$ cat config.mk
export PLATFORM = ihp-sg13g2
export DESIGN_NAME = muldiv_unit
export DESIGN_NICKNAME = d
export VERILOG_FILES = /design/src/rtl/muldiv_unit_pkg.sv /design/src/rtl/muldiv_step.sv /design/src/rtl/muldiv_unit.sv
export SDC_FILE = /design/constraint.sdc
export NUM_CORES = 1
export LEC_CHECK = 0
export ABC_AREA = 1
export ABC_CLOCK_PERIOD_IN_PS = 8200
export BUFFER_PORTS_ARGS = -buffer_cell sg13g2_buf_4
export CAP_MARGIN = 20
export CORE_MARGIN = 20
export CORE_UTILIZATION = 60
export DETAILED_ROUTE_END_ITERATION = 16
export MAX_ROUTING_LAYER = Metal4
export PLACE_DENSITY = 0.92
export REMOVE_ABC_BUFFERS = 1
export SYNTH_ARGS = -nofsm -noshare
export SYNTH_HDL_FRONTEND = slang
export SYNTH_SLANG_ARGS = --single-unit
$ cat constraint.sdc
create_clock -name clk -period 8.2 [get_ports clk]
set_clock_uncertainty 0.05 [all_clocks]
set_input_delay 0 -clock clk [delete_from_list [all_inputs] [get_ports clk]]
set_output_delay 0 -clock clk [all_outputs]
set_load 0.05 [all_outputs]
$ cat src/rtl/muldiv_unit_pkg.sv
// Shared encodings and context types for the iterative multiply/divide unit.
package muldiv_unit_pkg;

   localparam int unsigned MDU_WIDTH = 32;

   typedef enum logic [1:0] {
      MDU_MULT  = 2'b00,
      MDU_MULTU = 2'b01,
      MDU_DIV   = 2'b10,
      MDU_DIVU  = 2'b11
   } mdu_op_e;

   typedef enum logic [1:0] {
      MDU_S_IDLE = 2'b00,
      MDU_S_CALC = 2'b01,
      MDU_S_FIX  = 2'b10,
      MDU_S_DONE = 2'b11
   } mdu_state_e;

   // Per-operation context latched at start and consumed by the sign-fix cycle.
   typedef struct packed {
      logic is_div;
      logic neg_lo;
      logic neg_hi;
      logic dbz;
   } mdu_ctx_t;

endpackage

$ cat src/rtl/muldiv_step.sv
// One iteration of the datapath: shift-add multiply or restoring-divide subtract-shift.
module muldiv_step
   import muldiv_unit_pkg::*;
#(
   parameter int unsigned WIDTH = MDU_WIDTH
) (
   input  logic                 is_div,
   input  logic [2*WIDTH-1:0]   acc,
   input  logic [WIDTH-1:0]     operand,
   output logic [2*WIDTH-1:0]   acc_next_c
);

   logic [WIDTH:0] sum;
   logic [WIDTH:0] shifted;
   logic [WIDTH:0] diff;

   // Multiply keeps {product_hi, multiplier}; divide keeps {remainder, dividend/quotient}.
   always_comb begin
      sum        = {1'b0, acc[2*WIDTH-1:WIDTH]} + (acc[0] ? {1'b0, operand} : '0);
      shifted    = {acc[2*WIDTH-1:WIDTH], acc[WIDTH-1]};
      diff       = shifted - {1'b0, operand};
      acc_next_c = {sum, acc[WIDTH-1:1]};
      if (is_div) begin
         if (shifted >= {1'b0, operand}) begin
            acc_next_c = {diff[WIDTH-1:0], acc[WIDTH-2:0], 1'b1};
         end else begin
            acc_next_c = {shifted[WIDTH-1:0], acc[WIDTH-2:0], 1'b0};
         end
      end
   end

endmodule

$ cat src/rtl/muldiv_unit.sv
// Iterative mult/multu/div/divu sequencer owning HI/LO.
// Optional MULDIV_MTHILO_EN enables direct HI/LO writes through mthi_we/mtlo_we/wdata.
module muldiv_unit
   import muldiv_unit_pkg::*;
#(
   parameter int unsigned WIDTH = MDU_WIDTH
) (
   input  logic             clk,
   input  logic             rstn,
   input  logic             start,
   input  logic [1:0]       op,
   input  logic [WIDTH-1:0] a,
   input  logic [WIDTH-1:0] b,
   input  logic             flush,
   input  logic             mthi_we,
   input  logic             mtlo_we,
   input  logic [WIDTH-1:0] wdata,
   output logic             busy,
   output logic             done,
   output logic             div_by_zero,
   output logic [WIDTH-1:0] hi,
   output logic [WIDTH-1:0] lo
);

   localparam int unsigned CNT_W = $clog2(WIDTH);
   localparam int unsigned W2    = 2 * WIDTH;
   localparam logic [CNT_W-1:0] LAST_STEP = CNT_W'(WIDTH - 1);

   mdu_state_e       state, state_next;
   logic             accept_c;
   logic [CNT_W-1:0] step_cnt;
   logic [W2-1:0]    acc, acc_step_c;
   logic [WIDTH-1:0] operand;
   mdu_ctx_t         ctx;

   logic             is_signed_c, a_neg_c, b_neg_c;
   logic [WIDTH-1:0] a_mag_c, b_mag_c;
   logic [W2-1:0]    prod_fix_c;
   logic [WIDTH-1:0] quot_fix_c, rem_fix_c;

   assign is_signed_c = ~op[0];
   assign a_neg_c     = is_signed_c & a[WIDTH-1];
   assign b_neg_c     = is_signed_c & b[WIDTH-1];
   assign a_mag_c     = a_neg_c ? (~a + WIDTH'(1)) : a;
   assign b_mag_c     = b_neg_c ? (~b + WIDTH'(1)) : b;

   always_ff @(posedge clk or negedge rstn) begin
      if (!rstn) begin
         state <= MDU_S_IDLE;
         busy  <= 1'b0;
         done  <= 1'b0;
      end else begin
         state <= state_next;
         busy  <= (state_next == MDU_S_CALC) || (state_next == MDU_S_FIX);
         done  <= (state_next == MDU_S_DONE);
      end
   end

   // Flush overrides everything, including a start arriving in the same cycle.
   always_comb begin
      state_next = state;
      accept_c   = 1'b0;
      case (state)
         MDU_S_IDLE: begin
            if (start) begin
               accept_c   = 1'b1;
               state_next = MDU_S_CALC;
            end
         end
         MDU_S_CALC: begin
            if (step_cnt == LAST_STEP) state_next = MDU_S_FIX;
         end
         MDU_S_FIX:  state_next = MDU_S_DONE;
         MDU_S_DONE: begin
            if (start) begin
               accept_c   = 1'b1;
               state_next = MDU_S_CALC;
            end else begin
               state_next = MDU_S_IDLE;
            end
         end
         default: state_next = MDU_S_IDLE;
      endcase
      if (flush) begin
         state_next = MDU_S_IDLE;
         accept_c   = 1'b0;
      end
   end

   muldiv_step #(.WIDTH(WIDTH)) u_step (
      .is_div     (ctx.is_div),
      .acc        (acc),
      .operand    (operand),
      .acc_next_c (acc_step_c)
   );

   // Operands are latched as magnitudes; signs are reapplied in the fix cycle.
   always_ff @(posedge clk or negedge rstn) begin
      if (!rstn) begin
         step_cnt <= '0;
         acc      <= '0;
         operand  <= '0;
         ctx      <= '0;
      end else if (accept_c) begin
         step_cnt    <= '0;
         operand     <= op[1] ? b_mag_c : a_mag_c;
         acc         <= {WIDTH'(0), (op[1] ? a_mag_c : b_mag_c)};
         ctx.is_div  <= op[1];
         ctx.neg_lo  <= a_neg_c ^ b_neg_c;
         ctx.neg_hi  <= op[1] ? a_neg_c : (a_neg_c ^ b_neg_c);
         ctx.dbz     <= op[1] & (b == '0);
      end else if (state == MDU_S_CALC) begin
         step_cnt <= step_cnt + CNT_W'(1);
         acc      <= acc_step_c;
      end
   end

   assign prod_fix_c = ctx.neg_lo ? (~acc + W2'(1)) : acc;
   assign quot_fix_c = ctx.dbz ? '1 :
                       (ctx.neg_lo ? (~acc[WIDTH-1:0] + WIDTH'(1)) : acc[WIDTH-1:0]);
   assign rem_fix_c  = ctx.neg_hi ? (~acc[W2-1:WIDTH] + WIDTH'(1)) : acc[W2-1:WIDTH];

   always_ff @(posedge clk or negedge rstn) begin
      if (!rstn) begin
         hi          <= '0;
         lo          <= '0;
         div_by_zero <= 1'b0;
      end else begin
         if (accept_c) div_by_zero <= 1'b0;
         if (state == MDU_S_FIX) begin
            if (!flush) begin
               if (ctx.is_div) begin
                  hi          <= rem_fix_c;
                  lo          <= quot_fix_c;
                  div_by_zero <= ctx.dbz;
               end else begin
                  hi <= prod_fix_c[W2-1:WIDTH];
                  lo <= prod_fix_c[WIDTH-1:0];
               end
            end
         end
`ifdef MULDIV_MTHILO_EN
         else if (state != MDU_S_CALC) begin
            if (mthi_we) hi <= wdata;
            if (mtlo_we) lo <= wdata;
         end
`endif
      end
   end

`ifndef MULDIV_MTHILO_EN
   logic unused_mthilo_c;
   assign unused_mthilo_c = ^{mthi_we, mtlo_we, wdata};
`endif

endmodule

==> results.toml, run 1 <==
[outcome]
status = "finished, violations left"
violations = "max-fanout violations"

[critical_path]
slowest_delay_ps = 420
worst_ep_arrival_time_ps = 4860
cp_max_fo = 3
cp.depth = 49
criticalPathCategory = "input pin to flop"
cpMostUsedCell = "nor2_2"
crit_required_ps = 8400
cp_top_family = "simple AND/OR/NAND/NOR gates"
worstSetupEndpointType = "flop"
crit_buf_inv = 19
cp_slowest_cell = "dlygate4sd3_1"
reg2regPathDepth = 34
worst_setup_path_start_kind = "input pin"

[power]
p_per_area_nw_per_um2 = 131
totalPowerFinal_mw = 3.89
ir_drop_v = 0.00379
leakagePower_nw = 944

[timing]
holdWs_ps = 51.4
finalCritPeriodShare_pct = 56.8
hold_violations = 0
setup_tns_ps = 0
fmax_ghz = 0.215
relSlewSlack_pct = 79.5
setup_violations = 0
finalCriticalPeriod_ps = 4650
rsz0062_at_grt = "no"
drv_fanout = 1
tightest_slew_ps = 515
drv_slew = 0

[cells_and_area]
layout.nets = 2374
fillCellCount = 1640
post-route-util_pct = 73.3
antenna_cells = 0
drive_above_1_share_pct = 11.4
multiInputGateArea_um2 = 13400
area_delta_synth_final_pct = 20.2
regArea_um2 = 8520

[job]
cap_violations = 0

[yosys]
ys_top_cells_by_area = "dfrbpq_1, nand2_1, xnor2_1"
synth_comb_area_leader = "simple AND/OR/NAND/NOR gates"
synthXorXnorAreaFrac_pct = 8.75
synthFlopType = "dfrbpq_1"
ys_seq_area_share_pct = 34.5
synthMuxAreaShare_pct = 0
synthCells = 1976
yosys.area_share.simple_pct = 28.7
yosysTopAreaCell = "dfrbpq_1"
ys_types = 36
avgSynthCellArea_um2 = 12.5
ys_warn_count = 1
synth-compound-area-share_pct = 16.7
synth_seq_cells = 174
synth_area_um2 = 24700
yosys.area.top_type_share_pct = 34.5

[detailed_routing]
vias = 15800
dr_wl_metal3_um = 27100
antenna_left = 0
drtIter0Drc = 1772
wirelength_um = 67200
metal2_length_um = 30400
dr.pass1.iters = 5
routed_via_density = 6.94
detailroute.wirelength.metal4_um = 9670
drcViolationCount = 0
avgRoutedWirePerCell_um = 29.5

[clock_tree]
htree_num_levels = 5
cts_setup_buffers = 0
cts_buffers = 49
clk_path_buf_depth = 3
cts.root.buffer_cell = "buf_8"
clock-sinks = 174
cts_tree = "built"
clk_pin_slew_worst_paths_ps = 30
clk_latency_ps = 390

[global_routing]
grt.total_usage_pct = 20.6
grt_pass1_wl_um = 103000
grt_pass1_vias = 14700
grt_max_degree = 17
grt-ovfl-total = 0
antenna_found_initial = 0

[worst_hold_path]
hold_class = "input pin to flop"
hold_path_depth = 5

[placement]
dpl.hpwl_um = 44600
routabilityCongestion = 0.696
portBuffers = 136

[floorplanning]
start_util_pct = 60.9
pin_count = 171
dieArea_um2 = 59100
fp.dieH_um = 243
core_um2 = 40600
fp.dieW_um = 243
core.rowCount = 53
taps = 0
cells in the mapped netlist, drive strengths merged (8+ instances only):
library cell,instances
nor4,11
dfrbpq,174
nor3,57
a21o,11
o21ai,149
xor2,41
a22oi,93
nand3b,23
and2,12
inv,227
nand3,121
nor2,223
nand2b,32
xnor2,108
a221oi,14
buf,155
nor2b,34
a21oi,154
nand2,324
nand4,8
area by class of cell:
cell class / instances / share of cell area [%]
Clock buffer: 49 / 5.06
Clock inverter: 14 / 0.256
Inverter: 227 / 4.37
Multi-Input combinational cell: 1420 / 45.0
Sequential cell: 174 / 28.7
Timing Repair Buffer: 398 / 16.7
metrics by stage:
step	instance area [µm²]	std cells	worst slack [ps]
after floorplan	23200	1821	3780
after global placement	26200	2100	4370
after detailed placement	26200	2100	4220
after CTS	29700	2282	4070
after global routing	29700	2282	3220
final	29700	2282	3550
tightest hold or removal path, cell delays in order:
cell and delay [ps]:
buf_4 60, xnor2_1 110, and2_1 110, nor4_1 70
a21oi_1 50
layer usage:
| metal | vias up | track usage, % | share of wire (%) |
|---|---|---|---|
| Metal5 | - | - | 0 |
| Metal3 | 1453 | 21.3 | 40 |
| Metal1 | 7178 | - | - |
| Metal4 | 0 | 2.83 | 14 |
| Metal2 | 7198 | 37.5 | 45 |
cell families (layout without fill, tap and decap cells):
| logic type | after synthesis | in the layout |
|---|---|---|
| AND/OR/NAND/NOR | 850 | 850 |
| AO/OA/AOI/OAI | 421 | 421 |
| buffers and inverters | 382 | 688 |
| flip-flops | 174 | 174 |
| XOR/XNOR | 149 | 149 |
flip-flops by register name (all words and copies together) (netlist names):
register and cells:
acc 64, hi 32, lo 32, operand 32
step_cnt 5, ctx 4, state 2, busy 1
div_by_zero 1, done 1
placed cells by master (no fill, tap or decap), types with 119 or more instances in the layout:
cell type	instances
buf_4	136
inv_1	227
buf_1	143
dlygate4sd3_1	119
nor2_1	198
dfrbpq_1	174
nand2_1	307
nand3_1	121
o21ai_1	149
a21oi_1	149
path summary, 6_finish.rpt:
kind / startpoint / to / slack (ps)
worst max register to register: acc[0]$_DFFE_PN0P_ / hi[29]$_DFFE_PN0P_ / 3830
max in group asynchronous: rstn / lo[31]$_DFFE_PN0P_ / 6430
min in group asynchronous: rstn / lo[26]$_DFFE_PN0P_ / 130
worst max-delay path: b[2] / operand[31]$_DFFE_PN0P_ / 3550
worst min register to register: lo[1]$_DFFE_PN0P_ / lo[1]$_DFFE_PN0P_ / 260
worst min-delay path: b[4] / acc[4]$_DFFE_PN0P_ / 50
what timing repair did:
action / CTS / global route
hold buffers: 119 / 0
hold endpoints to repair: 92 / 0
resized for setup: 0 / 0
where the power goes:
group          internal [mW]  switching, mW
registers               1.35          0.155
clock network          0.585          0.305
logic                  0.585          0.912
total                   2.52           1.37
No activity file was read; power rests on OpenSTA's default activity.
==> run 2, diff against run 1 <==
--- a/config.mk
+++ b/config.mk
@@ -6,7 +6,7 @@
 export NUM_CORES = 1
 export LEC_CHECK = 0
 export ABC_AREA = 1
-export ABC_CLOCK_PERIOD_IN_PS = 8200
+export ABC_CLOCK_PERIOD_IN_PS = 4800
 export BUFFER_PORTS_ARGS = -buffer_cell sg13g2_buf_4
 export CAP_MARGIN = 20
 export CORE_MARGIN = 20
==> constraint.sdc (replaced) <==
create_clock -name clk -period 4.8 [get_ports clk]
set_clock_uncertainty 0.05 [all_clocks]
set_input_delay 0 -clock clk [delete_from_list [all_inputs] [get_ports clk]]
set_output_delay 0 -clock clk [all_outputs]
set_load 0.05 [all_outputs]
==> run 2 against run 1 <==
The flow still finishes with violations (max-fanout violations). Register-to-register slack got worse by 3400 ps. Non-clock buffer count rose by 1. Combinational power increased by 71%. Setup slack lost 3300 ps. Die area unchanged. Count of clock-buffer cells in the layout did not move. Clock power rose by 71%. Final area is essentially flat. Sequential power is 70% higher.
==> results.toml, run 2 (synthesis gave the netlist of run 1 again) <==
[outcome]
status = "finished, violations left"
violations = "max-fanout violations"

[timing]
drv_slew = 0
finalCritPeriodShare_pct = 94.2
finalCriticalPeriod_ps = 4520
tightest_slew_ps = 456
setup_violations = 0
relSlewSlack_pct = 81.8
hold_violations = 0
drv_fanout = 1
fmax_ghz = 0.221
holdWs_ps = 46.6

[placement]
routabilityCongestion = 0.700
portBuffers = 136
placed_cell_area_um2 = 26200
dpl.hpwl_um = 44500

[detailed_routing]
routed_via_density = 6.88
drtIter0Drc = 1390
antenna_left = 0
wirelength_um = 67700
vias = 15700
avgRoutedWirePerCell_um = 29.7
drcViolationCount = 0
dr.pass1.iters = 5

[global_routing]
grt_pass1_vias = 14900
grt-ovfl-total = 0
grt_pass1_wl_um = 104000
antenna_found_initial = 0
grt_max_degree = 17
grt.total_usage_pct = 20.8

[floorplanning]
dieArea_um2 = 59100
core_um2 = 40600
taps = 0
fp.dieH_um = 243
pin_count = 171
fp.dieW_um = 243
core.rowCount = 53
start_util_pct = 60.9

[clock_tree]
cts.root.buffer_cell = "buf_8"
htree_num_levels = 5
clk_path_buf_depth = 3
cts_tree = "built"
clock-sinks = 174
cts_buffers = 49
clk_latency_ps = 380
clk_pin_slew_worst_paths_ps = 30

[critical_path]
crit_buf_inv = 19
crit_required_ps = 5000
slowest_delay_ps = 420
criticalPathCategory = "input pin to flop"
cpMostUsedCell = "nor2_2"
worstSetupEndpointType = "flop"
worst_setup_path_start_kind = "input pin"
cp_max_fo = 3
cp_top_family = "simple AND/OR/NAND/NOR gates"
worst_ep_arrival_time_ps = 4720
cp_slowest_cell = "dlygate4sd3_1"

[cells_and_area]
final_cell_mix = "nand2_1, inv_1, nor2_1"
drive_above_1_share_pct = 11.7
largest_register_ffs = 64
layout.nets = 2375
regMostFlops = "acc"
layout.cells.most_common = "nand2_1"
antenna_cells = 0
area_delta_synth_final_pct = 20.3
fillCellCount = 1646
finish.instance_area_um2 = 29700

[power]
ir_drop_v = 0.00989
p_per_area_nw_per_um2 = 224
leakagePower_nw = 946

[job]
cap_violations = 0

[worst_hold_path]
hold_class = "input pin to flop"
run 2: cell count changes in the layout (fill, tap and decap cells not counted):
cell / delta
buf_1: +2
buf_2: +1
dlygate4sd3_1: -2
nor2_1: -4
nor2_2: +4
run 2: report_power, final:
| part | total, mW | internal (mW) | switching, mW |
|---|---|---|---|
| logic | 2.56 | 1.00 | 1.56 |
| clock network | 1.52 | 0.999 | 0.518 |
| registers | 2.57 | 2.31 | 0.262 |
| total | 6.65 | 4.31 | 2.34 |
run 2: final timing paths:
check | start | end | slack (ps) | cells after the start
setup / recovery | b[2] | acc[31]$_DFFE_PN0P_ | 280 | 51
hold / removal | op[0] | ctx[1]$_DFFE_PN0P_ | 50 | 4
setup reg to reg | acc[0]$_DFFE_PN0P_ | hi[29]$_DFFE_PN0P_ | 420 | 34
hold reg to reg | step_cnt[2]$_DFFE_PN0P_ | step_cnt[2]$_DFFE_PN0P_ | 250 | 2
max in group asynchronous | rstn | operand[2]$_DFFE_PN0P_ | 3300 | 7
min in group asynchronous | rstn | lo[25]$_DFFE_PN0P_ | 150 | 2
run 2: worst reg2reg max path: cells and delay by family, from the launching register on:
family	cells	stage delay (ps)
AO/OA/AOI/OAI	3	330
XOR/XNOR	1	110
buffers and inverters	3	140
flip-flops	1	270
AND/OR/NAND/NOR	27	3350
run 2: cell type report:
type,instances,area (µm²),area share (%)
inverter,227,1300,4.37
timing repair buffer,399,4950,16.6
sequential,174,8520,28.7
multi-input combinational,1420,13400,45.0
clock inverter,14,76.2,0.256
clock buffer,49,1500,5.06
run 2: through the flow:
step                total power, mW  setup TNS (ps)  setup WS (ps)  std cells  utilization (%)
floorplan                      4.19               0            378       1821                -
detailed placement             4.85               0            941       2100             64.6
global placement               4.74               0           1050       2100             64.6
finish                         6.65               0            280       2283             73.3
CTS                            6.50               0            505       2280             73.2
global route                   6.96           -13.9          -13.9       2283             73.3
run 2: timing repair:
item | in CTS | in global routing
hold buffers | 117 | 0
endpoints found under the setup margin | 0 | 2
setup buffers | 0 | 3
endpoints found under the hold margin | 81 | 0
resized for setup | 0 | 4
run 2: metal layers:
| layer | global-route usage [%] | vias to the layer above | wire [µm] |
|---|---|---|---|
| Metal2 | 38.3 | 7071 | 31000 |
| Metal4 | 3.29 | 0 | 9960 |
| Metal5 | - | - | 0 |
| Metal1 | - | 7184 | - |
| Metal3 | 20.8 | 1457 | 26800 |
==> run 3, diff against run 2 <==
--- a/config.mk
+++ b/config.mk
@@ -9,12 +9,13 @@
 export ABC_CLOCK_PERIOD_IN_PS = 4800
 export BUFFER_PORTS_ARGS = -buffer_cell sg13g2_buf_4
 export CAP_MARGIN = 20
+export CELL_PAD_IN_SITES_DETAIL_PLACEMENT = 1
+export CELL_PAD_IN_SITES_GLOBAL_PLACEMENT = 2
 export CORE_MARGIN = 20
-export CORE_UTILIZATION = 60
+export CORE_UTILIZATION = 37
 export DETAILED_ROUTE_END_ITERATION = 16
 export MAX_ROUTING_LAYER = Metal4
-export PLACE_DENSITY = 0.92
-export REMOVE_ABC_BUFFERS = 1
+export PLACE_DENSITY = 0.93
 export SYNTH_ARGS = -nofsm -noshare
 export SYNTH_HDL_FRONTEND = slang
 export SYNTH_SLANG_ARGS = --single-unit
==> run 3 against run 2 <==
The flow still finishes with violations (max-fanout violations). Clock power hardly changed. Core utilization fell by 28 points. Critical path depth shrank 13. Maximum frequency increased by 0.57%. Count of clock-buffer cells in the layout did not move. Global-route usage shrank 7.1 points. Critical endpoint is now operand[31]$_DFFE_PN0P_. Routed wire length is essentially flat. Non-clock buffer count rose by 2. Sequential share of layout area is essentially flat. Worst hold slack about the same. Largest power group unchanged. Die area rose by 51%.
==> results.toml, run 3 (synthesis gave the netlist of run 1 again) <==
[outcome]
status = "finished, violations left"
violations = "max-fanout violations"

[cells_and_area]
finish.instance_area_um2 = 29800
area_delta_synth_final_pct = 20.4
drive_above_1_share_pct = 11.6
regArea_um2 = 8520
largest_register_ffs = 64
layout.nets = 2377
regMostFlops = "acc"
fillCellCount = 4776
layout.cells.most_common = "nand2_1"
final_cell_mix = "nand2_1, inv_1, nor2_1"
multiInputGateArea_um2 = 13400
antenna_cells = 0

[critical_path]
cp_slowest_cell = "dlygate4sd3_1"
cpMostUsedCell = "inv_1"
crit_required_ps = 5020
worstSetupEndpointType = "flop"
reg2reg_from = "acc[0]$_DFFE_PN0P_"
criticalPathCategory = "input pin to flop"
timing.rr.end = "hi[29]$_DFFE_PN0P_"
reg2regPathDepth = 34
slowest_delay_ps = 400
worst_setup_path_start_kind = "input pin"
cp_max_fo = 4
worst_ep_arrival_time_ps = 4710
reg2reg_slack_ps = 620

[global_routing]
grt-ovfl-total = 0
grt_max_degree = 17
grt_pass1_vias = 14700
grt_pass1_wl_um = 104000
antenna_found_initial = 0
grt.total_usage_pct = 13.6

[timing]
tightest_slew_ps = 474
finalCritPeriodShare_pct = 93.6
finalCriticalPeriod_ps = 4490
holdWs_ps = 46.1
setup_violations = 0
relSlewSlack_pct = 81.1
fmax_ghz = 0.222
drv_slew = 0
hold_violations = 0
drv_fanout = 1

[clock_tree]
clock-sinks = 174
clk_pin_slew_worst_paths_ps = 30
cts_buffers = 49
htree_num_levels = 5
clk_latency_ps = 390
cts_tree = "built"
cts.root.buffer_cell = "buf_8"
clk_path_buf_depth = 3

[placement]
dpl.hpwl_um = 51900
placed_cell_area_um2 = 26200
routabilityCongestion = 0.655
portBuffers = 136

[floorplanning]
pin_count = 171
fp.dieW_um = 299
start_util_pct = 37.8
fp.dieH_um = 299
core_um2 = 65400
taps = 0
core.rowCount = 67
dieArea_um2 = 89100

[power]
internal_power_mw = 4.31
leakagePower_nw = 2170
seqPwrFrac_pct = 38.9
ir_drop_v = 0.00470
p_per_area_nw_per_um2 = 222
combPwrFrac_pct = 38.2
switching_share_pct = 34.8
power.switching_mw = 2.30
share_clk_of_total_power_pct = 22.9

[yosys]
synth_fp_nets = 2080

[worst_hold_path]
min_from = "op[1]"
hold_class = "input pin to flop"
min_to = "acc[20]$_DFFE_PN0P_"
hold_path_depth = 5

[detailed_routing]
drtIter0Drc = 832
detailroute.wirelength.metal4_um = 2220
metal2_length_um = 35000
dr.pass1.iters = 5
drcViolationCount = 0
avgRoutedWirePerCell_um = 29.7
vias = 14200
dr_wl_metal3_um = 30600
routed_via_density = 6.22
wirelength_um = 67800
antenna_left = 0

[job]
cap_violations = 0
[run 3: cell count changes in the layout (fill, tap and decap cells not counted), sizes merged]
| cell | previous run | this run |
|---|---|---|
| dlygate4sd3 | 117 | 119 |
[run 3: how the worst max path moves through the flow]
| stage | start | to | slack, ps |
|---|---|---|---|
| 6_report | a[0] | operand[31]$_DFFE_PN0P_ | 310 |
| 5_1_grt | a[0] | operand[31]$_DFFE_PN0P_ | -10 |
| 4_1_cts | b[1] | operand[31]$_DFFE_PN0P_ | 570 |
| 3_5_place_dp | acc[0]$_DFFE_PN0P_ | hi[29]$_DFFE_PN0P_ | 790 |
| 3_3_place_gp | acc[0]$_DFFE_PN0P_ | hi[29]$_DFFE_PN0P_ | 870 |
| 2_1_floorplan | acc[1]$_DFFE_PN0P_ | hi[29]$_DFFE_PN0P_ | 1660 |
[run 3: layout make-up]
class / count / area share, %
clock inverters: 14 / 0.256
multi-input cells: 1420 / 45.0
inverters: 227 / 4.37
clock buffers: 49 / 5.05
repair buffers: 401 / 16.7
flip-flops and latches: 174 / 28.6
[run 3: stage by stage]
stage	utilization [%]	power, mW	setup TNS [ps]	instances	worst slack, ps
floorplan	-	4.38	0	1976	1660
global placement	40.1	4.86	0	2098	871
detailed placement	40.1	4.94	0	2098	788
CTS	45.5	6.59	0	2280	574
global route	45.5	7.00	-14.0	2285	-14.0
finish	45.5	6.61	0	2285	305
[run 3: metal layers]
metal   up-vias  global-route usage, %  share of wire (%)
Metal3      336                   16.2                 45
Metal2     6708                   23.8                 52
Metal5        -                      -                  0
Metal1     7178                      -                  -
Metal4        0                  0.283                3.3
[run 3: critical path, delay by kind of cell]
family	cells	cell delay [ps]
buffers and inverters	12	1790
and+or+nand+nor	24	2810
AOI/OAI and AO/OA	2	110
[run 3: timing repair]
action,4_1_cts,5_1_grt
endpoints found under the setup margin,0,1
hold endpoints to repair,78,0
hold buffers,119,0
setup buffers,0,5
gates resized for setup,0,5
[run 3: power by group through the flow]
stage / logic, mW / registers (mW) / clock network, mW
2_1_floorplan: 1.95 / 2.43 / 0
3_3_place_gp: 2.29 / 2.57 / 0
3_5_place_dp: 2.36 / 2.58 / 0
4_1_cts: 2.50 / 2.57 / 1.52
5_1_grt: 2.81 / 2.61 / 1.59
6_report: 2.52 / 2.57 / 1.51
